`src/rtl/odd_multiple_combiner_if.sv`:
```
// Request/response bundle between the odd-multiple splitter side and the combiner.
// The master drives requests and out_ready; the slave (combiner) returns the product.
interface odd_multiple_combiner_if #(
    parameter int MULT_WIDTH     = 21,
    parameter int COEF_WIDTH     = 16,
    parameter int OUT_DATA_WIDTH = 33
);
    logic                      in_valid;
    logic                      in_ready;
    logic [MULT_WIDTH-1:0]     in_mult1;
    logic [MULT_WIDTH-1:0]     in_mult2;
    logic [MULT_WIDTH-1:0]     in_mult3;
    logic [MULT_WIDTH-1:0]     in_mult4;
    logic [MULT_WIDTH-1:0]     in_mult5;
    logic [MULT_WIDTH-1:0]     in_mult6;
    logic [MULT_WIDTH-1:0]     in_mult7;
    logic [MULT_WIDTH-1:0]     in_mult8;
    logic [COEF_WIDTH-1:0]     in_coef;
    logic                      out_valid;
    logic                      out_ready;
    logic [OUT_DATA_WIDTH-1:0] out_data;
    logic                      busy;

    modport master (
        output in_valid, in_mult1, in_mult2, in_mult3, in_mult4,
               in_mult5, in_mult6, in_mult7, in_mult8, in_coef, out_ready,
        input  in_ready, out_valid, out_data, busy
    );

    modport slave (
        input  in_valid, in_mult1, in_mult2, in_mult3, in_mult4,
               in_mult5, in_mult6, in_mult7, in_mult8, in_coef, out_ready,
        output in_ready, out_valid, out_data, busy
    );
endinterface

```
`src/rtl/odd_multiple_combiner.sv`:
```
// Shift-add multiplier: rebuilds x*coef one coefficient nibble per clock by
// selecting one of the eight precomputed odd multiples and shifting it into place.
module odd_multiple_combiner #(
    parameter int IN_DATA_WIDTH  = 17,
    parameter int MULT_WIDTH     = 21,
    parameter int COEF_WIDTH     = 16,
    parameter int OUT_DATA_WIDTH = 33
) (
    input  logic                   clk,
    input  logic                   rst_n,
    odd_multiple_combiner_if.slave bus
);
    localparam int NUM_NIB = COEF_WIDTH / 4;
    localparam int IDX_W   = (NUM_NIB > 1) ? $clog2(NUM_NIB) : 1;
    localparam int SH_W    = (COEF_WIDTH > 2) ? $clog2(COEF_WIDTH) : 2;

    localparam logic [1:0] ST_IDLE = 2'd0;
    localparam logic [1:0] ST_MUL  = 2'd1;
    localparam logic [1:0] ST_DONE = 2'd2;

    // Nibble v = m * 2^k with m odd; returns {k, (m-1)/2}. Caller gates v == 0.
    function automatic logic [4:0] decode_nibble(input logic [3:0] v);
        logic [1:0] k;
        logic [3:0] m;
        if (v[0]) begin
            k = 2'd0;
        end else if (v[1]) begin
            k = 2'd1;
        end else if (v[2]) begin
            k = 2'd2;
        end else begin
            k = 2'd3;
        end
        m = v >> k;
        return {k, 3'(m >> 1)};
    endfunction

    logic [1:0]                state_r;
    logic [IDX_W-1:0]          idx_r;
    logic [OUT_DATA_WIDTH-1:0] acc_r;
    logic [COEF_WIDTH-1:0]     coef_r;
    logic [MULT_WIDTH-1:0]     mult_r [8];
    logic [OUT_DATA_WIDTH-1:0] out_data_r;
    logic                      out_valid_r;
    logic                      in_ready_r;
    logic                      busy_r;

    logic [COEF_WIDTH-1:0]     coef_shift_s;
    logic [3:0]                nib_s;
    logic [4:0]                dec_s;
    logic [SH_W-1:0]           shamt_s;
    logic [OUT_DATA_WIDTH-1:0] addend_s;
    logic [OUT_DATA_WIDTH-1:0] sum_s;

    // Current nibble's partial product and the running sum it produces.
    always_comb begin
        coef_shift_s = coef_r >> {idx_r, 2'b00};
        nib_s        = coef_shift_s[3:0];
        dec_s        = decode_nibble(nib_s);
        shamt_s      = SH_W'({idx_r, 2'b00}) + SH_W'(dec_s[4:3]);
        if (nib_s != 4'd0) begin
            addend_s = OUT_DATA_WIDTH'(mult_r[dec_s[2:0]]) << shamt_s;
        end else begin
            addend_s = {OUT_DATA_WIDTH{1'b0}};
        end
        sum_s = acc_r + addend_s;
    end

    // Control FSM, operand capture, accumulation and registered outputs.
    always_ff @(posedge clk or negedge rst_n) begin
        if (!rst_n) begin
            state_r     <= ST_IDLE;
            idx_r       <= {IDX_W{1'b0}};
            acc_r       <= {OUT_DATA_WIDTH{1'b0}};
            coef_r      <= {COEF_WIDTH{1'b0}};
            out_data_r  <= {OUT_DATA_WIDTH{1'b0}};
            out_valid_r <= 1'b0;
            in_ready_r  <= 1'b1;
            busy_r      <= 1'b0;
            for (int i = 0; i < 8; i++) begin
                mult_r[i] <= {MULT_WIDTH{1'b0}};
            end
        end else begin
            case (state_r)
                ST_IDLE: begin
                    if (bus.in_valid) begin
                        mult_r[0]  <= bus.in_mult1;
                        mult_r[1]  <= bus.in_mult2;
                        mult_r[2]  <= bus.in_mult3;
                        mult_r[3]  <= bus.in_mult4;
                        mult_r[4]  <= bus.in_mult5;
                        mult_r[5]  <= bus.in_mult6;
                        mult_r[6]  <= bus.in_mult7;
                        mult_r[7]  <= bus.in_mult8;
                        coef_r     <= bus.in_coef;
                        acc_r      <= {OUT_DATA_WIDTH{1'b0}};
                        idx_r      <= {IDX_W{1'b0}};
                        state_r    <= ST_MUL;
                        in_ready_r <= 1'b0;
                        busy_r     <= 1'b1;
                    end
                end
                ST_MUL: begin
                    acc_r <= sum_s;
                    if (idx_r == IDX_W'(NUM_NIB - 1)) begin
                        out_data_r  <= sum_s;
                        out_valid_r <= 1'b1;
                        state_r     <= ST_DONE;
                    end else begin
                        idx_r <= idx_r + IDX_W'(1);
                    end
                end
                ST_DONE: begin
                    if (bus.out_ready) begin
                        out_valid_r <= 1'b0;
                        state_r     <= ST_IDLE;
                        in_ready_r  <= 1'b1;
                        busy_r      <= 1'b0;
                    end
                end
                default: begin
                    state_r     <= ST_IDLE;
                    out_valid_r <= 1'b0;
                    in_ready_r  <= 1'b1;
                    busy_r      <= 1'b0;
                end
            endcase
        end
    end

    assign bus.in_ready  = in_ready_r;
    assign bus.out_valid = out_valid_r;
    assign bus.out_data  = out_data_r;
    assign bus.busy      = busy_r;
endmodule

```
`src/flat_wrapper.sv`:
```
// flat-port wrapper written by rule: the top's interface ports become plain ports
module odd_multiple_combiner_flat 
#(
    parameter int IN_DATA_WIDTH  = 17,
    parameter int MULT_WIDTH     = 21,
    parameter int COEF_WIDTH     = 16,
    parameter int OUT_DATA_WIDTH = 33
)
  (clk, rst_n, bus_in_valid, bus_in_mult1, bus_in_mult2, bus_in_mult3, bus_in_mult4, bus_in_mult5, bus_in_mult6, bus_in_mult7, bus_in_mult8, bus_in_coef, bus_out_ready, bus_in_ready, bus_out_valid, bus_out_data, bus_busy);
  odd_multiple_combiner_if #(.MULT_WIDTH(MULT_WIDTH), .COEF_WIDTH(COEF_WIDTH), .OUT_DATA_WIDTH(OUT_DATA_WIDTH)) bus_i ();
  input  logic clk;
  input  logic rst_n;
  input wire logic [$bits(bus_i.in_valid)-1:0] bus_in_valid;
  input wire logic [$bits(bus_i.in_mult1)-1:0] bus_in_mult1;
  input wire logic [$bits(bus_i.in_mult2)-1:0] bus_in_mult2;
  input wire logic [$bits(bus_i.in_mult3)-1:0] bus_in_mult3;
  input wire logic [$bits(bus_i.in_mult4)-1:0] bus_in_mult4;
  input wire logic [$bits(bus_i.in_mult5)-1:0] bus_in_mult5;
  input wire logic [$bits(bus_i.in_mult6)-1:0] bus_in_mult6;
  input wire logic [$bits(bus_i.in_mult7)-1:0] bus_in_mult7;
  input wire logic [$bits(bus_i.in_mult8)-1:0] bus_in_mult8;
  input wire logic [$bits(bus_i.in_coef)-1:0] bus_in_coef;
  input wire logic [$bits(bus_i.out_ready)-1:0] bus_out_ready;
  output wire logic [$bits(bus_i.in_ready)-1:0] bus_in_ready;
  output wire logic [$bits(bus_i.out_valid)-1:0] bus_out_valid;
  output wire logic [$bits(bus_i.out_data)-1:0] bus_out_data;
  output wire logic [$bits(bus_i.busy)-1:0] bus_busy;
  assign bus_i.in_valid = bus_in_valid;
  assign bus_i.in_mult1 = bus_in_mult1;
  assign bus_i.in_mult2 = bus_in_mult2;
  assign bus_i.in_mult3 = bus_in_mult3;
  assign bus_i.in_mult4 = bus_in_mult4;
  assign bus_i.in_mult5 = bus_in_mult5;
  assign bus_i.in_mult6 = bus_in_mult6;
  assign bus_i.in_mult7 = bus_in_mult7;
  assign bus_i.in_mult8 = bus_in_mult8;
  assign bus_i.in_coef = bus_in_coef;
  assign bus_i.out_ready = bus_out_ready;
  assign bus_in_ready = bus_i.in_ready;
  assign bus_out_valid = bus_i.out_valid;
  assign bus_out_data = bus_i.out_data;
  assign bus_busy = bus_i.busy;
  odd_multiple_combiner #(.IN_DATA_WIDTH(IN_DATA_WIDTH), .MULT_WIDTH(MULT_WIDTH), .COEF_WIDTH(COEF_WIDTH), .OUT_DATA_WIDTH(OUT_DATA_WIDTH)) u_core (.clk(clk), .rst_n(rst_n), .bus(bus_i));
endmodule
```
`config.mk`:
```
export PLATFORM = asap7
export DESIGN_NAME = odd_multiple_combiner_flat
export DESIGN_NICKNAME = d
export VERILOG_FILES = /design/src/rtl/odd_multiple_combiner_if.sv /design/src/rtl/odd_multiple_combiner.sv /design/src/flat_wrapper.sv
export SDC_FILE = /design/constraint.sdc
export NUM_CORES = 1
export LEC_CHECK = 0
export ABC_AREA = 1
export CELL_PAD_IN_SITES_DETAIL_PLACEMENT = 1
export CELL_PAD_IN_SITES_GLOBAL_PLACEMENT = 2
export CORE_UTILIZATION = 42
export CORNER = BC
export DETAILED_ROUTE_END_ITERATION = 10
export DONT_BUFFER_PORTS = 1
export GPL_TIMING_DRIVEN = 0
export MAX_ROUTING_LAYER = M5
export PLACE_DENSITY = 0.85
export SETUP_SLACK_MARGIN = 40.0
export SLEW_MARGIN = 30
export SYNTH_ARGS = -nofsm -noshare
export SYNTH_HDL_FRONTEND = slang
export SYNTH_SLANG_ARGS = --single-unit
```
`constraint.sdc`:
```
# times in ps, capacitances in fF
create_clock -name clk -period 570 [get_ports clk]
set_clock_uncertainty 10 [all_clocks]
set_input_delay 0 -clock clk [delete_from_list [all_inputs] [get_ports clk]]
set_output_delay 0 -clock clk [all_outputs]
set_load 5 [all_outputs]
```
`asap7_excerpts/config.mk`:
```
# From asap7/config.mk (excerpt)
# The design's config.mk overrides what is set with ?=.
export DONT_USE_CELLS          = *x1p*_ASAP7* *xp*_ASAP7*
export DONT_USE_CELLS          += SDF* ICG*
export MIN_ROUTING_LAYER       ?= M2
export MIN_CLK_ROUTING_LAYER   ?= M4
export MAX_ROUTING_LAYER       ?= M7
```
`asap7_excerpts/tech.lef`:
```
# From asap7/lef/asap7_tech_1x_201209.lef (excerpt)
LAYER M2
  TYPE ROUTING ;
  DIRECTION HORIZONTAL ;
  WIDTH 0.018 ;
  PITCH 0.045 0.036 ;
END M2
LAYER M3
  TYPE ROUTING ;
  DIRECTION VERTICAL ;
  PITCH 0.036 ;
  WIDTH 0.018 ;
END M3
LAYER M4
  TYPE ROUTING ;
  DIRECTION HORIZONTAL ;
  PITCH 0.048 ;
  WIDTH 0.024 ;
END M4
LAYER M5
  TYPE ROUTING ;
  DIRECTION VERTICAL ;
  PITCH 0.048 ;
  WIDTH 0.024 ;
END M5
LAYER M6
  TYPE ROUTING ;
  DIRECTION HORIZONTAL ;
  PITCH 0.064 ;
  WIDTH 0.032 ;
END M6
LAYER M7
  TYPE ROUTING ;
  DIRECTION VERTICAL ;
  PITCH 0.064 ;
  WIDTH 0.032 ;
  TYPE ROUTING ;
  DIRECTION VERTICAL ;
END M7
# From asap7/lef/asap7sc7p5t_28_R_1x_220121a.lef (excerpt)
SITE asap7sc7p5t
  CLASS CORE ;
  SIZE 0.054 BY 0.270 ;
END asap7sc7p5t
```
`asap7_excerpts/setRC.tcl`:
```
# From asap7/setRC.tcl (excerpt)
# Resistance in kohm and capacitance in fF, per um of wire. Final timing uses extracted values instead.
set_layer_rc -layer M2 -resistance 4.62311E-02 -capacitance 1.84542E-01
set_layer_rc -layer M3 -resistance 3.63251E-02 -capacitance 1.53955E-01
set_layer_rc -layer M4 -resistance 2.03083E-02 -capacitance 1.89434E-01
set_layer_rc -layer M5 -resistance 1.93005E-02 -capacitance 1.71593E-01
set_layer_rc -layer M6 -resistance 1.18619E-02 -capacitance 1.76146E-01
set_layer_rc -layer M7 -resistance 1.25311E-02 -capacitance 1.47030E-01
set_wire_rc -signal -resistance 3.23151E-02 -capacitance 1.73323E-01
set_wire_rc -clock -resistance 5.13971E-02 -capacitance 1.44549E-01
```
`asap7_excerpts/cells.lib`:
```
/* An excerpt, not the whole library; the values are those that the flow read. Cells: for some kinds
   of gate, the type with the most total area after synthesis of the first run. It also covers part
   of the worst setup path after synthesis of the first run. Delay tables are given for some arcs of
   that path. Further tables are examples, with their first few index points only. Units and nominal
   conditions, the same in each file, are given once. Other cells, attributes and tables are
   omitted. */
/* asap7/lib/NLDM/asap7sc7p5t_AO_RVT_FF_nldm_211120.lib.gz */
library (asap7sc7p5t_AO_RVT_FF_nldm_211120) {
  delay_model : table_lookup;
  capacitive_load_unit (1,ff);
  leakage_power_unit : "1pW";
  time_unit : "1ps";
  voltage_unit : "1V";
  nom_temperature : 0;
  nom_voltage : 0.77;
  operating_conditions (PVT_0P77V_0C) {
    process : 1;
    temperature : 0;
    voltage : 0.77;
  }
  lu_table_template (delay_template_7x7_x1) {
    variable_1 : input_net_transition;
    variable_2 : total_output_net_capacitance;
  }
  cell (AOI21x1_ASAP7_75t_R) {
    area : 0.11664;
    leakage_power () {
      value : 80.7926;
    }
    pin (Y) {
      direction : output;
      function : "(!A1 * !B) + (!A2 * !B)";
      timing () {
        related_pin : "A1";
        timing_sense : negative_unate;
        timing_type : combinational;
        cell_rise (delay_template_7x7_x1) {
          index_1 ("5, 10, 20, 40, 80, 160, 320");
          index_2 ("0.36, 0.72, 1.44, 2.88, 5.76, 11.52, 23.04");
          values ( \
            "5.96814, 7.00437, 8.97875, 12.7661, 20.1556, 34.7842, 63.9627", \
            "6.90835, 8.06032, 10.0689, 13.8955, 21.3279, 36.0135, 65.1987", \
            "8.19471, 9.52115, 11.8893, 16.1288, 23.6446, 38.3999, 67.5834", \
            "10.0914, 11.7436, 14.5985, 19.5889, 28.0893, 42.9824, 72.2318", \
            "12.8026, 14.9031, 18.5292, 24.7752, 35.0048, 51.9836, 82.2085", \
            "16.9301, 19.694, 24.4606, 32.3027, 45.0723, 65.3918, 100.019", \
            "23.0616, 26.7893, 33.0203, 43.1364, 59.5542, 85.3671, 126.967" \
          );
        }
      }
    }
    pin (A1) {
      direction : input;
      capacitance : 1.23979;
      rise_capacitance : 1.22328;
      fall_capacitance : 1.23979;
    }
    pin (A2) {
      direction : input;
      capacitance : 1.08977;
      rise_capacitance : 1.08884;
      fall_capacitance : 1.08977;
    }
    pin (B) {
      direction : input;
      capacitance : 1.24162;
      rise_capacitance : 1.24162;
      fall_capacitance : 1.23913;
    }
  }
}
/* asap7/lib/NLDM/asap7sc7p5t_INVBUF_RVT_FF_nldm_220122.lib.gz */
library (asap7sc7p5t_INVBUF_RVT_FF_nldm_211120) {
  lu_table_template (delay_template_7x7_x1) {
    variable_1 : input_net_transition;
    variable_2 : total_output_net_capacitance;
  }
  cell (INVx1_ASAP7_75t_R) {
    area : 0.04374;
    pin (Y) {
      direction : output;
      function : "!A";
      timing () {
        related_pin : "A";
        timing_sense : negative_unate;
        timing_type : combinational;
        cell_fall (delay_template_7x7_x1) {
          index_1 ("5, 10, 20, 40, 80, 160, 320");
          index_2 ("0.72, 1.44, 2.88, 5.76, 11.52, 23.04, 46.08");
          values ( \
            "4.69356, 6.37879, 9.72935, 16.3992, 29.7051, 56.2699, 109.458", \
            "5.91043, 7.93671, 11.3697, 17.9746, 31.2557, 57.8164, 110.967", \
            "7.4414, 10.1602, 14.3589, 21.2492, 34.4354, 61.0358, 114.182", \
            "9.35102, 13.0167, 18.6943, 27.2499, 40.9069, 67.4718, 120.526", \
            "11.6061, 16.525, 24.021, 35.6269, 53.035, 80.1167, 133.667", \
            "14.0438, 20.6049, 30.6629, 45.8437, 69.4384, 104.651, 159.314", \
            "15.9662, 24.7547, 38.2493, 58.9832, 90.5531, 137.12, 207.424" \
          );
        }
      }
    }
    pin (A) {
      direction : input;
      capacitance : 0.683716;
      rise_capacitance : 0.683678;
      fall_capacitance : 0.683716;
    }
  }
}
/* asap7/lib/NLDM/asap7sc7p5t_OA_RVT_FF_nldm_211120.lib.gz */
library (asap7sc7p5t_OA_RVT_FF_nldm_211120) {
  cell (OAI21x1_ASAP7_75t_R) {
    area : 0.11664;
    leakage_power () {
      value : 91.5746;
    }
    pin (Y) {
      direction : output;
      function : "(!A1 * !A2) + (!B)";
    }
    pin (A1) {
      direction : input;
      capacitance : 1.23921;
      rise_capacitance : 1.23921;
      fall_capacitance : 1.22492;
    }
    pin (A2) {
      direction : input;
      capacitance : 1.07892;
      rise_capacitance : 1.07761;
      fall_capacitance : 1.07892;
    }
    pin (B) {
      direction : input;
      capacitance : 1.37889;
      rise_capacitance : 1.37827;
      fall_capacitance : 1.37889;
    }
  }
}
/* asap7/lib/NLDM/asap7sc7p5t_SIMPLE_RVT_FF_nldm_211120.lib.gz */
library (asap7sc7p5t_SIMPLE_RVT_FF_nldm_250407) {
  lu_table_template (delay_template_7x7) {
    variable_1 : input_net_transition;
    variable_2 : total_output_net_capacitance;
  }
  cell (NAND2x1_ASAP7_75t_R) {
    area : 0.08748;
    pin (Y) {
      direction : output;
      function : "(!A) + (!B)";
      timing () {
        related_pin : "B";
        timing_sense : negative_unate;
        timing_type : combinational;
        cell_fall (delay_template_7x7) {
          index_1 ("5, 10, 20, 40, 80, 160, 320");
          index_2 ("0.72, 1.44, 2.88, 5.76, 11.52, 23.04, 46.08");
          values ( \
            "5.07962, 6.60964, 9.56679, 15.401, 26.994, 50.1675, 96.4414", \
            "6.2146, 8.04685, 11.0664, 16.9149, 28.5445, 51.6913, 98.0291", \
            "7.52647, 9.95867, 13.8238, 19.9753, 31.6101, 54.7895, 101.113", \
            "9.01385, 12.2779, 17.3905, 25.3686, 37.7962, 60.9974, 107.375", \
            "10.4924, 14.7092, 21.5665, 32.2384, 48.427, 73.4517, 119.847", \
            "11.2839, 16.9624, 26.0131, 40.2937, 61.8858, 94.5008, 144.766", \
            "10.0819, 17.6799, 29.8127, 48.5209, 77.6413, 121.129, 186.739" \
          );
        }
      }
    }
    pin (A) {
      direction : input;
      capacitance : 1.07898;
      rise_capacitance : 1.07898;
      fall_capacitance : 1.04531;
    }
    pin (B) {
      direction : input;
      capacitance : 1.08055;
      rise_capacitance : 1.07894;
      fall_capacitance : 1.08055;
    }
  }
}
/* asap7/lib/NLDM/asap7sc7p5t_SEQ_RVT_FF_nldm_220123.lib */
library (asap7sc7p5t_SEQ_RVT_FF_nldm_220123) {
  power_lut_template (passive_power_template_7x1) {
    variable_1 : input_transition_time;
  }
  cell (DFFASRHQNx1_ASAP7_75t_R) {
    area : 0.37908;
    leakage_power () {
      value : 190.671;
    }
    pin (QN) {
      direction : output;
      function : "IQN";
    }
    pin (CLK) {
      direction : input;
      capacitance : 0.503152;
      rise_capacitance : 0.503152;
      fall_capacitance : 0.502958;
      internal_power () {
        when : "(!D * !RESETN * !SETN * !QN)";
        rise_power (passive_power_template_7x1) {
          index_1 ("5, 10, 20");
          values ( \
            "0.3345, 0.32966, 0.324972" \
          );
        }
      }
    }
    pin (D) {
      direction : input;
      capacitance : 0.623429;
      rise_capacitance : 0.623429;
      fall_capacitance : 0.620511;
    }
    pin (RESETN) {
      direction : input;
      capacitance : 0.802909;
      rise_capacitance : 0.802909;
      fall_capacitance : 0.800303;
    }
    pin (SETN) {
      direction : input;
      capacitance : 1.16446;
      rise_capacitance : 1.16211;
      fall_capacitance : 1.16446;
    }
    ff (IQN,IQNN) {
      clear : "!SETN";
      clocked_on : "CLK";
      next_state : "!D";
      preset : "!RESETN";
    }
  }
}
```
=== After elaboration in Yosys (flattened, before gate mapping) ===
Index checks and enable logic that the tools add are counted.

* Bits in registers: 257
* Input port bits: 188
* Output and inout bits: 36
* Word-level logic and storage cells: 67

* Add/subtract/negate cells: 3
* Magnitude comparators: 1
* Equality and inequality tests: 7
* Shift-type cells: 3
* Multiplexer cells: 24
* Bitwise logic cells: 3
* Reductions and logical operators: 10

{| class="wikitable"
|+ Operators with widths
! cell !! count
|-
| 33-bit 2-to-1 mux || 2
|-
| 33-bit one-hot mux with 2 select lines || 1
|-
| 21-bit binary-select mux with 3-bit select || 1
|-
| 21-bit 2-to-1 mux || 2
|-
| 33-bit adder || 1
|-
| 21-bit by 4-bit << shifter with 33-bit output || 1
|-
| 16-bit by 4-bit >> shifter with 4-bit output || 1
|-
| 2-bit 2-to-1 mux || 7
|-
| 3-bit AND reduction || 4
|-
| 1-bit one-hot mux with 3 select lines || 3
|-
| 1-bit 2-to-1 mux || 6
|-
| 2-bit inequality test (second input constant) || 3
|-
| 2-bit one-hot mux with 3 select lines || 1
|-
| 2-bit AND reduction || 3
|-
| 4-bit by 2-bit adder with 4-bit output || 1
|-
| 2-bit == test (second input constant) || 2
|-
| 4-bit greater-or-equal comparator (second input constant) || 1
|-
| 3-bit inverter with 4-bit output || 1
|-
| 2-bit one-hot mux with 2 select lines || 1
|-
| 4-bit nonzero test || 1
|-
| 4-bit by 2-bit >> shifter with 4-bit output || 1
|-
| 2-bit by 1-bit adder with 2-bit output (second input constant) || 1
|-
| 2-bit by 1-bit == test with 1-bit output (second input constant) || 1
|-
| 2-bit logical NOT || 1
|-
| 3 further kinds || 4
|}

=== Logic depth before layout (Yosys ltp) ===
Gate-level depths: netlist of the first run.

* Word-level depth: 13
* Gate-level depth with buffers: 30
* Depth with buffers taken out: 27

=== Least setup slack after synthesis of the first run ===
Ideal clock, no wire load.

* Path kind: register to register
* Start point: register u_core.idx_r[0]
* End point: register u_core.acc_r[14]
* Setup time: 15.8 ps
* Arrival time: 456.2 ps
* Data required time: 544.2 ps
* Setup slack: 88.0 ps
* Stages on the path, launching flop included: 28
* Path buffers: 3
* Clock period less this slack: 482.0 ps
* Path through: DFFASRHQNx1 > BUFx4f > AOI21x1 > NAND2x1 > NAND2x2 > NOR2x1 > NOR2x2 > BUFx6f > BUFx6f > NOR2x1 > OAI21x1 > AOI21x1 > OAI21x1 > NOR2x1 > AND2x2 > INVx1 > FAx1 > INVx1 > NOR2x1 > OAI21x1 > OAI21x1 > NAND2x1 > INVx1 > NAND2x1 > INVx2 > NOR2x1 > XNOR2x2 > OAI22x1

* Cells in the longest elaborated chain, start to end: 13

{| class="wikitable"
|+ RTL lines
! what !! line !! source
|-
| from (decl) || odd_multiple_combiner.sv:39 || <nowiki>logic [IDX_W-1:0] idx_r;</nowiki>
|-
| from (signal assigned) || odd_multiple_combiner.sv:73 || <nowiki>idx_r <= {IDX_W{1'b0}};</nowiki>
|-
| from (signal assigned) || odd_multiple_combiner.sv:97 || <nowiki>idx_r <= {IDX_W{1'b0}};</nowiki>
|-
| from (signal assigned) || odd_multiple_combiner.sv:110 || <nowiki>idx_r <= idx_r + IDX_W'(1);</nowiki>
|-
| 16-bit by 4-bit >> shifter with 4-bit output || odd_multiple_combiner.sv:57 || <nowiki>coef_shift_s = coef_r >> {idx_r, 2'b00};</nowiki>
|-
| 1-bit 2-to-1 mux || odd_multiple_combiner.sv:29 || <nowiki>end else if (v[2]) begin</nowiki>
|-
| 2-bit 2-to-1 mux || odd_multiple_combiner.sv:27 || <nowiki>end else if (v[1]) begin</nowiki>
|-
| 2-bit 2-to-1 mux || odd_multiple_combiner.sv:25 || <nowiki>if (v[0]) begin</nowiki>
|-
| 4-bit by 2-bit >> shifter with 4-bit output || odd_multiple_combiner.sv:34 || <nowiki>m = v >> k;</nowiki>
|-
| 3-bit inverter with 4-bit output (implied by the code) || odd_multiple_combiner.sv:62 || <nowiki>addend_s = OUT_DATA_WIDTH'(mult_r[dec_s[2:0]]) << shamt_s;</nowiki>
|-
| 21-bit binary-select mux with 3-bit select || odd_multiple_combiner.sv:62 ||
|-
| 21-bit 2-to-1 mux (implied by the code) (2 in a row) || odd_multiple_combiner.sv:62 ||
|-
| 21-bit by 4-bit << shifter with 33-bit output || odd_multiple_combiner.sv:62 ||
|-
| 33-bit 2-to-1 mux * || odd_multiple_combiner.sv:61 || <nowiki>if (nib_s != 4'd0) begin</nowiki>
|-
| 33-bit adder * || odd_multiple_combiner.sv:66 || <nowiki>sum_s = acc_r + addend_s;</nowiki>
|-
| 33-bit one-hot mux with 2 select lines * || odd_multiple_combiner.sv:84 || <nowiki>case (state_r)</nowiki>
|-
| to (signal assigned) || odd_multiple_combiner.sv:74 || <nowiki>acc_r <= {OUT_DATA_WIDTH{1'b0}};</nowiki>
|-
| to (signal assigned) || odd_multiple_combiner.sv:96 || <nowiki>acc_r <= {OUT_DATA_WIDTH{1'b0}};</nowiki>
|-
| to (signal assigned) || odd_multiple_combiner.sv:104 || <nowiki>acc_r <= sum_s;</nowiki>
|-
| to (decl) || odd_multiple_combiner.sv:40 || <nowiki>logic [OUT_DATA_WIDTH-1:0] acc_r;</nowiki>
|}

Every way passes the cells marked *; elsewhere a longest branch is shown, timed or not. The select of a mux whose other input is x is not followed.
A chain may end at the register's enable or synchronous reset.

=== Worst setup path after layout of the first run ===
* Start point: register u_core.idx_r[1]
* End point: register u_core.out_data_r[22], in the netlist u_core.bus.out_data[22]

* Cells in the longest elaborated chain, start to end: 12

{| class="wikitable"
|+ RTL lines
! what !! line !! source
|-
| 16-bit by 4-bit >> shifter with 4-bit output || odd_multiple_combiner.sv:57 ||
|-
| 1-bit 2-to-1 mux || odd_multiple_combiner.sv:29 ||
|-
| 2-bit 2-to-1 mux || odd_multiple_combiner.sv:27 ||
|-
| 2-bit 2-to-1 mux || odd_multiple_combiner.sv:25 ||
|-
| 4-bit by 2-bit >> shifter with 4-bit output || odd_multiple_combiner.sv:34 ||
|-
| 3-bit inverter with 4-bit output (implied by the code) || odd_multiple_combiner.sv:62 ||
|-
| 21-bit binary-select mux with 3-bit select || odd_multiple_combiner.sv:62 ||
|-
| 21-bit 2-to-1 mux (implied by the code) (2 in a row) || odd_multiple_combiner.sv:62 ||
|-
| 21-bit by 4-bit << shifter with 33-bit output || odd_multiple_combiner.sv:62 ||
|-
| 33-bit 2-to-1 mux || odd_multiple_combiner.sv:61 ||
|-
| 33-bit adder || odd_multiple_combiner.sv:66 ||
|-
| to (signal assigned) || odd_multiple_combiner.sv:76 || <nowiki>out_data_r <= {OUT_DATA_WIDTH{1'b0}};</nowiki>
|-
| to (signal assigned) || odd_multiple_combiner.sv:106 || <nowiki>out_data_r <= sum_s;</nowiki>
|-
| to (decl) || odd_multiple_combiner.sv:43 || <nowiki>logic [OUT_DATA_WIDTH-1:0] out_data_r;</nowiki>
|}

Several ways; a longest one is shown, not always the timed one. The select of a mux whose other input is x is not followed.

=== Use of the excerpt's cells after synthesis of the first run ===
{| class="wikitable"
|+ Cells by type
! library cell !! count !! area (um^2)
|-
| DFFASRHQNx1 || 257 || 97.424
|-
| OAI21x1 || 364 || 42.457
|-
| AOI21x1 || 328 || 38.258
|-
| NAND2x1 || 206 || 18.021
|-
| INVx1 || 384 || 16.796
|-
| other types (25) || 966 || 95.499
|-
| all cells || 2505 || 308.454
|}

=== Worst setup path after synthesis of the first run, arc by arc ===
Ideal clock, no wire load.

* Path kind: register to register
* Clock arrival at the launching flip-flop: 0.0 ps

{| class="wikitable"
|+ Arcs
! library cell !! arc !! transitions !! input transition (ps) !! fanout !! load (fF) !! cell delay (ps)
|-
| DFFASRHQNx1 || CLK -> QN || rise -> fall || 0.0 || 3 || 2.99 || 45.6
|-
| BUFx4f || A -> Y || fall -> fall || 27.4 || 10 || 10.91 || 24.9
|-
| AOI21x1 || A1 -> Y || fall -> rise || 17.3 || 1 || 1.08 || 10.3
|-
| NAND2x1 || B -> Y || rise -> fall || 14.9 || 1 || 2.04 || 10.4
|-
| NAND2x2 || A -> Y || fall -> rise || 13.9 || 9 || 8.75 || 20.7
|-
| NOR2x1 || A -> Y || rise -> fall || 32.0 || 7 || 6.86 || 30.1
|-
| NOR2x2 || A -> Y || fall -> rise || 41.4 || 4 || 3.82 || 16.4
|-
| BUFx6f || A -> Y || rise -> rise || 21.7 || 10 || 11.32 || 20.1
|-
| BUFx6f || A -> Y || rise -> rise || 15.0 || 10 || 10.81 || 18.3
|-
| NOR2x1 || B -> Y || rise -> fall || 14.3 || 1 || 1.08 || 9.0
|-
| OAI21x1 || A2 -> Y || fall -> rise || 13.3 || 1 || 1.22 || 10.8
|-
| AOI21x1 || A1 -> Y || rise -> fall || 14.6 || 2 || 1.91 || 11.4
|-
| [... 4 more ...] || n/a || n/a || n/a || n/a || n/a || n/a
|-
| FAx1 || CI -> CON || rise -> fall || 18.5 || 2 || 1.30 || 17.4
|-
| INVx1 || A -> Y || fall -> rise || 25.9 || 1 || 1.05 || 11.0
|-
| NOR2x1 || A -> Y || rise -> fall || 13.1 || 2 || 2.33 || 13.4
|-
| OAI21x1 || A1 -> Y || fall -> rise || 16.8 || 3 || 3.43 || 18.3
|-
| OAI21x1 || A2 -> Y || rise -> fall || 26.8 || 1 || 1.08 || 9.9
|-
| NAND2x1 || B -> Y || fall -> rise || 13.0 || 3 || 2.41 || 13.6
|-
| INVx1 || A -> Y || rise -> fall || 20.7 || 2 || 1.66 || 10.9
|-
| NAND2x1 || A -> Y || fall -> rise || 13.2 || 3 || 3.77 || 18.8
|-
| INVx2 || A -> Y || rise -> fall || 28.1 || 3 || 3.26 || 11.6
|-
| NOR2x1 || B -> Y || fall -> rise || 14.3 || 1 || 1.01 || 9.1
|-
| XNOR2x2 || B -> Y || rise -> fall || 11.9 || 2 || 2.28 || 27.6
|-
| OAI22x1 || A1 -> Y || fall -> rise || 10.7 || 1 || 0.62 || 8.4
|}

* Arrival time: 456.2 ps
* Data required time: 544.2 ps
* Setup slack: 88.0 ps

==> results_dict.tcl, run 1 <==
set metrics [dict create \
    synth_top_area_share_pct 31.6 \
    setup_viol 0 \
    cp-start-kind "register" \
    crit_path_top_delay_cell "DFFASRHQNx1" \
    initial_core_util_pct 42.2 \
    end_kind "register" \
    overflow 0 \
    cts.path.max_buffers 3 \
    grt_pass1_wl_mm 16.0 \
    cts_tree "built" \
    r2r-start "u_core.idx_r[1]$_DFFE_PN0P_" \
    grt_pass1_vias 25800 \
    synth_seq_cells 257 \
    num-fill-cells 5981 \
    post-route-period-util_pct 97.3 \
    hpwlAfterDp_mm 7.79 \
    yosysWarnings 1 \
    layout_commonest_cell "BUFx2" \
    rsz0062_at_grt "yes" \
    grt_use_m4_pct 3.50 \
    die_h_microns 29.1 \
    synthCells 2505 \
    die_w_microns 29.1 \
    holdPathEnd "u_core.mult_r[6]$_DFFE_PN0P_" \
    busiest_layer "M3" \
    async_reset_ff_share_pct 100 \
    cts_sinks 257 \
    cap_violations 0 \
    numCtsBuffers 17 \
    synth_ff_type "DFFASRHQNx1" \
    core_sq_um 730 \
    required_ps 613 \
    port-buffer-count 0 \
    arrival_ps 598 \
    hp-start "bus_in_mult8[6]" \
    ys_types 30 \
    crit_path_max_incr_delay_ps 45 \
    path_max_fanout 10 \
    clkTransAtPathRegs_ps 20 \
    drv_slew 0 \
    std_cell_rows 100 \
    worstHoldPathType "in -> reg" \
    final_cells 4549 \
    synth_area_leaders "DFFASRHQNx1, OAI21x1, AOI21x1" \
    wl_per_cell_microns 3.50 \
    io_pins 224 \
    yosysSeqAreaShare_pct 31.6 \
    hold_depth 8 \
    drcViolationCount 0 \
    reg2reg_depth 30 \
    grt_usage_pct 19.8 \
    max_slew_margin_pct 27.7 \
    reg2reg_to "u_core.bus.out_data[22]$_DFFE_PN0P_" \
    cts_max_level 1 \
    place_inst 3014 \
    cts_root_buffer "BUFx8" \
    fmax_mhz 1800 \
    clk_latency_ps 77 \
    place_congestion 0.723 \
    grt_max_degree 123 \
    dr.pass1.iters 4 \
    status "completed" \
    syn_area_sq_um 308 \
    via_per_inst 7.86 \
    fin_setup_tns_ps 0 \
    wl_mm 15.9 \
    yosys.area.top_type "DFFASRHQNx1" \
    area_growth_syn_to_layout_pct 48.0 \
    use_m2_pct 31.0 \
    layout_common_cells "BUFx2, OAI21x1, INVx1" \
    layout-drive-gt1-share_pct 43.6 \
    die_area_sq_um 847 \
    n_antenna_cell 0 \
    path_class "reg -> reg" \
    fin_crit_ps 555 \
    grt_util_m3_pct 35.0 \
    fin_nets 4477 \
    crit_top_cell "OAI21x1" \
    rrSetupSlack_ps 15 \
    drtIter0Drc 787 \
    syn_avg_cell_area_sq_um 0.123 \
    final_antenna_net_count 0 \
    vias 35800 \
    final-hold-violation-count 0 \
    tightest_slew_ps 231 \
]
[layout make-up]
cell class	count	area (sq um)	area share, %
clock inverter	4	0.700	0.153
tap	251	7.32	1.60
tie	257	11.2	2.46
buffer	140	15.2	3.32
sequential	257	97.4	21.3
timing repair buffer	1507	115	25.1
clock buffer	25	6.34	1.39
inverter	390	17.5	3.84
multi-input combinational	1718	186	40.8
[worst max-delay path, delay by kind of cell, from the launching register on]
kind / cells / cell delay [ps]
compound gates: 9 / 129
buf+inv: 9 / 133
flops: 1 / 45
simple gates: 12 / 202
[registers in the layout (all words and copies together), names as in the netlist]
signal and count:
u_core.coef_r 16, u_core.mult_r 168, u_core.bus.out_data 33, u_core.idx_r 2, u_core.bus.in_ready 1, u_core.acc_r 33
u_core.state_r 2, u_core.bus.out_valid 1, u_core.bus.busy 1
[cell families (layout without fill, tap and decap cells)]
group	count (synthesis)	count (layout)	share of synthesized area (%)
flip-flops	257	257	31.6
XOR/XNOR	36	36	1.87
AO/OA/AOI/OAI	970	970	34.4
AND/OR/NAND/NOR	710	711	22.6
buffers and inverters	530	2066	9.45
other	1	257	0.0142
adder cells (fa/ha/maj)	1	1	0.0662
[what timing repair did]
item	in CTS	in global routing
gates cloned	0	5
setup buffers	20	152
hold endpoints to repair	425	184
pin swaps	22	180
endpoints found under the setup margin	44	46
resized for setup	47	145
hold buffers	615	712
[cell usage after synthesis, types with 4 or more instances]
master / instances
NAND2x1: 206
AOI21x1: 328
DFFASRHQNx1: 257
BUFx3: 31
OA21x2: 14
INVx1: 384
AND3x1: 6
NOR2x1: 362
OAI22x1: 11
INVx2: 5
NAND2x2: 18
OR2x2: 5
BUFx5: 4
BUFx2: 84
BUFx4: 5
NAND3x1: 69
NOR3x1: 12
XOR2x2: 33
NOR2x2: 11
AND2x2: 21
AO32x1: 5
BUFx4f: 6
AO21x1: 245
OAI21x1: 364
BUFx6f: 10
[metal layers]
metal  part of all wire [%]  wire (microns)
M2                       28            4410
M5                      6.7            1060
M3                       50            8000
M4                       15            2450
M6                        0               0
M7                        0               0
[worst max-delay path by stage]
| stage | endpoint | cells after the start | slack [ps] | startpoint |
|---|---|---|---|---|
| floorplan | u_core.acc_r[14]$_DFFE_PN0P_ | 27 | 88 | u_core.idx_r[0]$_DFFE_PN0P_ |
| global placement | u_core.acc_r[14]$_DFFE_PN0P_ | 25 | 13 | u_core.idx_r[0]$_DFFE_PN0P_ |
| detailed placement | u_core.bus.out_data[14]$_DFFE_PN0P_ | 25 | 10 | u_core.idx_r[0]$_DFFE_PN0P_ |
| CTS | u_core.acc_r[14]$_DFFE_PN0P_ | 28 | 39 | u_core.idx_r[1]$_DFFE_PN0P_ |
| global route | u_core.bus.out_data[22]$_DFFE_PN0P_ | 29 | 9 | u_core.idx_r[0]$_DFFE_PN0P_ |
| finish | u_core.bus.out_data[22]$_DFFE_PN0P_ | 30 | 15 | u_core.idx_r[1]$_DFFE_PN0P_ |
[per-stage QoR]
step	hold slack [ps]	setup slack (ps)	utilization, %	cell area [sq um]
6_report	0.0302	15.2	62.5	457
5_1_grt	-1.92	9.44	62.5	457
4_1_cts	-65.4	39.0	52.4	383
3_5_place_dp	-23.1	9.83	44.9	328
3_3_place_gp	-6.98	12.9	44.8	327
2_1_floorplan	-35.8	88.0	-	320
Power of run 1 is left out: the tool's default activity adds up to more than one toggle a clock period on the data nets, which glitch-free logic cannot reach.
==> run 2, diff against run 1 <==
HOLD_SLACK_MARGIN = 15.0   (was default)
==> run 2 against run 1 <==
The flow now finishes with violations (hold timing). Critical endpoint is now u_core.acc_r[26]$_DFFE_PN0P_. Final cell count shrank 0.92%. Global-route usage is essentially flat. Final area shrank 2.0%. Sequential cell count is the same.
==> results_dict.tcl, run 2 (synthesized netlist as in run 1, its figures left out) <==
set metrics [dict create \
    busiest_layer "M3" \
    grt_use_m4_pct 3.42 \
    tightest_slew_ps 178 \
    place_inst 3014 \
    max_slew_margin_pct 44.4 \
    path_class "reg -> reg" \
    cts_tree "built" \
    cts_max_level 1 \
    wirelength_m2_mm 4.40 \
    wl_m4_mm 2.39 \
    status "finished with violations" \
    n_antenna_cell 0 \
    grt_pass1_wl_mm 16.0 \
    layout_commonest_cell "BUFx2" \
    via_per_inst 7.92 \
    wl_m3_mm 7.98 \
    layout_common_cells "BUFx2, INVx1, OAI21x1" \
    worstHoldPathType "in -> reg" \
    grt_util_m3_pct 35.1 \
    cts_sinks 257 \
    die_area_sq_um 847 \
    fmax_mhz 1790 \
    grt_max_degree 123 \
    wl_per_cell_microns 3.49 \
    cp-start-kind "register" \
    arrival_ps 601 \
    grt_pass1_vias 25800 \
    layout-drive-gt1-share_pct 42.1 \
    hold_ws_ps -9.62 \
    port-buffer-count 0 \
    vias 35700 \
    die_h_microns 29.1 \
    largest_reg_flops 168 \
    drcViolationCount 0 \
    core_sq_um 730 \
    crit_path_max_incr_delay_ps 45 \
    use_m2_pct 31.0 \
    final_cells 4507 \
    fin_nets 4435 \
    path_max_fanout 10 \
    std_cell_rows 100 \
    multi_input_area_sq_um 184 \
    hpwlAfterDp_mm 7.79 \
    final-hold-violation-count 87 \
    cts.path.max_buffers 3 \
    violations "hold timing" \
    die_w_microns 29.1 \
    fin_setup_tns_ps 0 \
    num-fill-cells 5974 \
    overflow 0 \
    dr.pass1.iters 6 \
    clk_latency_ps 75 \
    fin_crit_ps 558 \
    crit_top_cell "OAI21x1" \
    place_congestion 0.723 \
    cap_violations 0 \
    post-route-period-util_pct 97.9 \
    cts_root_buffer "BUFx8" \
    clkTransAtPathRegs_ps 16 \
    grt_usage_pct 19.8 \
    drv_slew 0 \
    final_antenna_net_count 0 \
    rsz0062_at_grt "yes" \
    drtIter0Drc 781 \
    regMostFlops "u_core.mult_r" \
    numCtsBuffers 17 \
    required_ps 613 \
    area_growth_syn_to_layout_pct 45.1 \
    io_pins 224 \
    regArea_sq_um 97.4 \
    crit_path_top_delay_cell "DFFASRHQNx1" \
    setup_viol 0 \
    wl_mm 15.7 \
    initial_core_util_pct 42.2 \
    end_kind "register" \
]
-- run 2: changes by cell type in the layout (fill, tap and decap cells not counted), moves of 12 or more --
| cell | before | now |
|---|---|---|
| BUFx2 | 1397 | 1440 |
| BUFx3 | 174 | 111 |
| BUFx6f | 45 | 33 |
| INVx1 | 362 | 377 |
| INVx2 | 25 | 12 |
| NAND2x1 | 169 | 182 |
| NAND2x2 | 56 | 42 |
| NOR2x1 | 337 | 350 |
| NOR2x2 | 36 | 23 |
-- run 2: what timing repair did --
item                                   in CTS  in global routing
pin swaps                                  22                 79
endpoints found under the hold margin     480                184
setup endpoints to repair                  44                 46
setup buffers                              20                 73
hold buffers                              615                753
resized for setup                          47                 58
cloned                                      0                  1
-- run 2: layer usage --
| layer | part of all wire (%) | up-vias |
|---|---|---|
| M5 | 6.0 | 0 |
| M3 | 51 | 4522 |
| M2 | 28 | 19000 |
| M1 | - | 11300 |
| M6 | 0 | 0 |
| M7 | 0 | - |
| M4 | 15 | 890 |
-- run 2: critical path, delay by kind of cell (launching register included) --
kind / cells / cell delay, ps
buf+inv: 6 / 108
compound gates: 12 / 200
simple gates: 8 / 126
flops: 1 / 45
xor+xnor: 1 / 24
-- run 2: per-stage QoR --
step	hold WS, ps	worst slack [ps]	util [%]	instance area (sq um)
global route	-10.7	5.85	61.3	448
CTS	-65.4	39.0	52.4	383
finish	-9.62	11.8	61.3	448
floorplan	-35.8	88.0	-	320
detailed placement	-23.1	9.83	44.9	328
global placement	-6.98	12.9	44.8	327
-- run 2: layout make-up --
type,instances,area share [%]
plain buffers,140,3.03
flip-flops and latches,257,21.8
multi-input cells,1717,41.1
well taps,251,1.64
inverters,390,3.86
clock inverters,4,0.156
clock buffers,25,1.42
repair buffers,1466,24.5
tie cells,257,2.51
-- run 2: final timing paths --
check	endpoint	cells after the start	start	slack, ps
max in group asynchronous	u_core.mult_r[68]$_DFFE_PN0P_	11	rst_n	402
min in group asynchronous	u_core.bus.out_data[0]$_DFFE_PN0P_	9	rst_n	19
max reg2reg	u_core.acc_r[26]$_DFFE_PN0P_	27	u_core.idx_r[1]$_DFFE_PN0P_	12
min	u_core.mult_r[163]$_DFFE_PN0P_	7	bus_in_mult1[16]	-10
max	u_core.acc_r[26]$_DFFE_PN0P_	27	u_core.idx_r[1]$_DFFE_PN0P_	12
min reg2reg	u_core.acc_r[3]$_DFFE_PN0P_	1	u_core.acc_r[3]$_DFFE_PN0P_	31
Power of run 2 is left out for the same reason.
==> run 3, diff against run 2 <==
CORE_ASPECT_RATIO = 0.75   (was default)
==> run 3 against run 2 <==
The run ends with hold timing, slew limit unresolved. Sequential cell count did not move. Core utilization increased by 1.6 points. Non-clock buffer count grew 58. Final area rose by 2.0%.
==> results_dict.tcl, run 3 (synthesized netlist as in run 1, its figures left out) <==
set metrics [dict create \
    final-hold-violation-count 95 \
    final_antenna_net_count 0 \
    cts_sinks 257 \
    fin_nets 4492 \
    path_class "reg -> reg" \
    crit_path_top_delay_cell "DFFASRHQNx1" \
    crit_path_max_incr_delay_ps 60 \
    hold_depth 7 \
    reg2reg_to "u_core.bus.out_data[28]$_DFFE_PN0P_" \
    path_max_fanout 10 \
    overflow 0 \
    area_growth_syn_to_layout_pct 48.0 \
    layout_commonest_cell "BUFx2" \
    die_w_microns 33.3 \
    crit_start "u_core.idx_r[0]$_DFFE_PN0P_" \
    cts_max_level 1 \
    dr.pass1.iters 4 \
    grt_pass1_vias 25800 \
    dp_slack_ps 7.98 \
    fin_crit_ps 567 \
    drv_slew 7 \
    rsz0062_at_grt "yes" \
    wl_per_cell_microns 3.55 \
    post_dp_cell_area_sq_um 327 \
    num-fill-cells 6072 \
    port-buffer-count 0 \
    r2r-start "u_core.idx_r[0]$_DFFE_PN0P_" \
    hold_ws_ps -12.4 \
    crit_top_cell "OAI21x1" \
    required_ps 614 \
    grt_pass1_wl_mm 16.1 \
    cap_violations 0 \
    post-route-period-util_pct 99.5 \
    numCtsBuffers 16 \
    max_slew_margin_pct -0.276 \
    cts_tree "built" \
    die_area_sq_um 848 \
    regArea_sq_um 97.4 \
    largest_reg_flops 168 \
    worstHoldPathType "in -> reg" \
    drcViolationCount 0 \
    io_pins 224 \
    cp-start-kind "register" \
    core_sq_um 726 \
    die_h_microns 25.5 \
    layout-drive-gt1-share_pct 43.5 \
    clkTransAtPathRegs_ps 20 \
    cp-endpoint "u_core.bus.out_data[28]$_DFFE_PN0P_" \
    fmax_mhz 1760 \
    design_area_sq_um 456 \
    multi_input_area_sq_um 186 \
    std_cell_rows 86 \
    clk_latency_ps 76 \
    grt_max_degree 141 \
    violations "hold timing, slew limit" \
    rrSetupSlack_ps 3 \
    setup_viol 0 \
    initial_core_util_pct 42.5 \
    vias 35600 \
    via_per_inst 7.85 \
    layout_common_cells "BUFx2, INVx1, OAI21x1" \
    reg2reg_depth 27 \
    drtIter0Drc 718 \
    grt_usage_pct 20.1 \
    n_antenna_cell 0 \
    place_congestion 0.711 \
    regMostFlops "u_core.mult_r" \
    wl_mm 16.1 \
    arrival_ps 611 \
    cts_root_buffer "BUFx8" \
    setup_slack_ps 3.11 \
    tightest_slew_ps 321 \
    status "finished with violations" \
    cts.path.max_buffers 3 \
    hpwlAfterDp_mm 7.93 \
    end_kind "register" \
]
run 3: cell count changes in the layout (fill, tap and decap cells not counted), sizes merged:
cell,before,now
BUF,1631,1682
CKINVDC,1,6
run 3: worst min-delay path by stage:
stage | startpoint | to | slack (ps)
floorplan | rst_n | u_core.bus.in_ready$_DFFE_PN1P_ | -36
global placement | rst_n | u_core.mult_r[164]$_DFFE_PN0P_ | -11
detailed placement | rst_n | u_core.mult_r[162]$_DFFE_PN0P_ | -27
global route | bus_in_mult5[8] | u_core.mult_r[71]$_DFFE_PN0P_ | -11
finish | bus_in_mult3[0] | u_core.mult_r[105]$_DFFE_PN0P_ | -12
CTS | bus_in_mult1[20] | u_core.mult_r[167]$_DFFE_PN0P_ | -62
run 3: stage by stage:
step / util (%) / cells / hold slack (ps) / TNS (ps)
finish: 62.9 / 4528 / -12.4 / 0
CTS: 52.6 / 3627 / -61.7 / 0
global route: 62.9 / 4528 / -11.2 / -5.99
floorplan: - / 2761 / -35.8 / 0
global placement: 44.9 / 2977 / -11.2 / 0
detailed placement: 45.0 / 2979 / -26.7 / 0
run 3: routing by layer:
layer / vias to the layer above / global-route usage [%] / part of all wire (%) / wire length [microns]
M2: 19300 / 36.2 / 28 / 4470
M4: 945 / 6.19 / 14 / 2200
M5: 0 / 2.52 / 7.1 / 1150
M1: 11400 / - / - / -
M7: - / - / 0 / 0
M3: 3904 / 30.6 / 51 / 8270
M6: 0 / - / 0 / 0
run 3: area by class of cell:
class	count	share of cell area [%]
tap	216	1.38
buffer	140	3.34
inverter	390	3.82
timing repair buffer	1524	25.4
clock buffer	18	1.11
tie	257	2.46
sequential	257	21.3
multi-input combinational	1717	40.7
clock inverter	9	0.492
run 3: worst max-delay path: cells and delay by family, from the launching register on:
kind	cells	cell delay, ps
AND/OR/NAND/NOR	9	152
flip-flops	1	60
buffers and inverters	6	103
AO/OA/AOI/OAI	12	191
run 3: repair_timing:
action                                  in CTS  in global routing
resized for setup                           52                121
endpoints found under the setup margin      46                 47
endpoints found under the hold margin      480                184
gates cloned                                 0                  4
pin swaps                                   23                126
setup buffers                               15                138
hold buffers                               606                757
Power of run 3 is left out for the same reason.
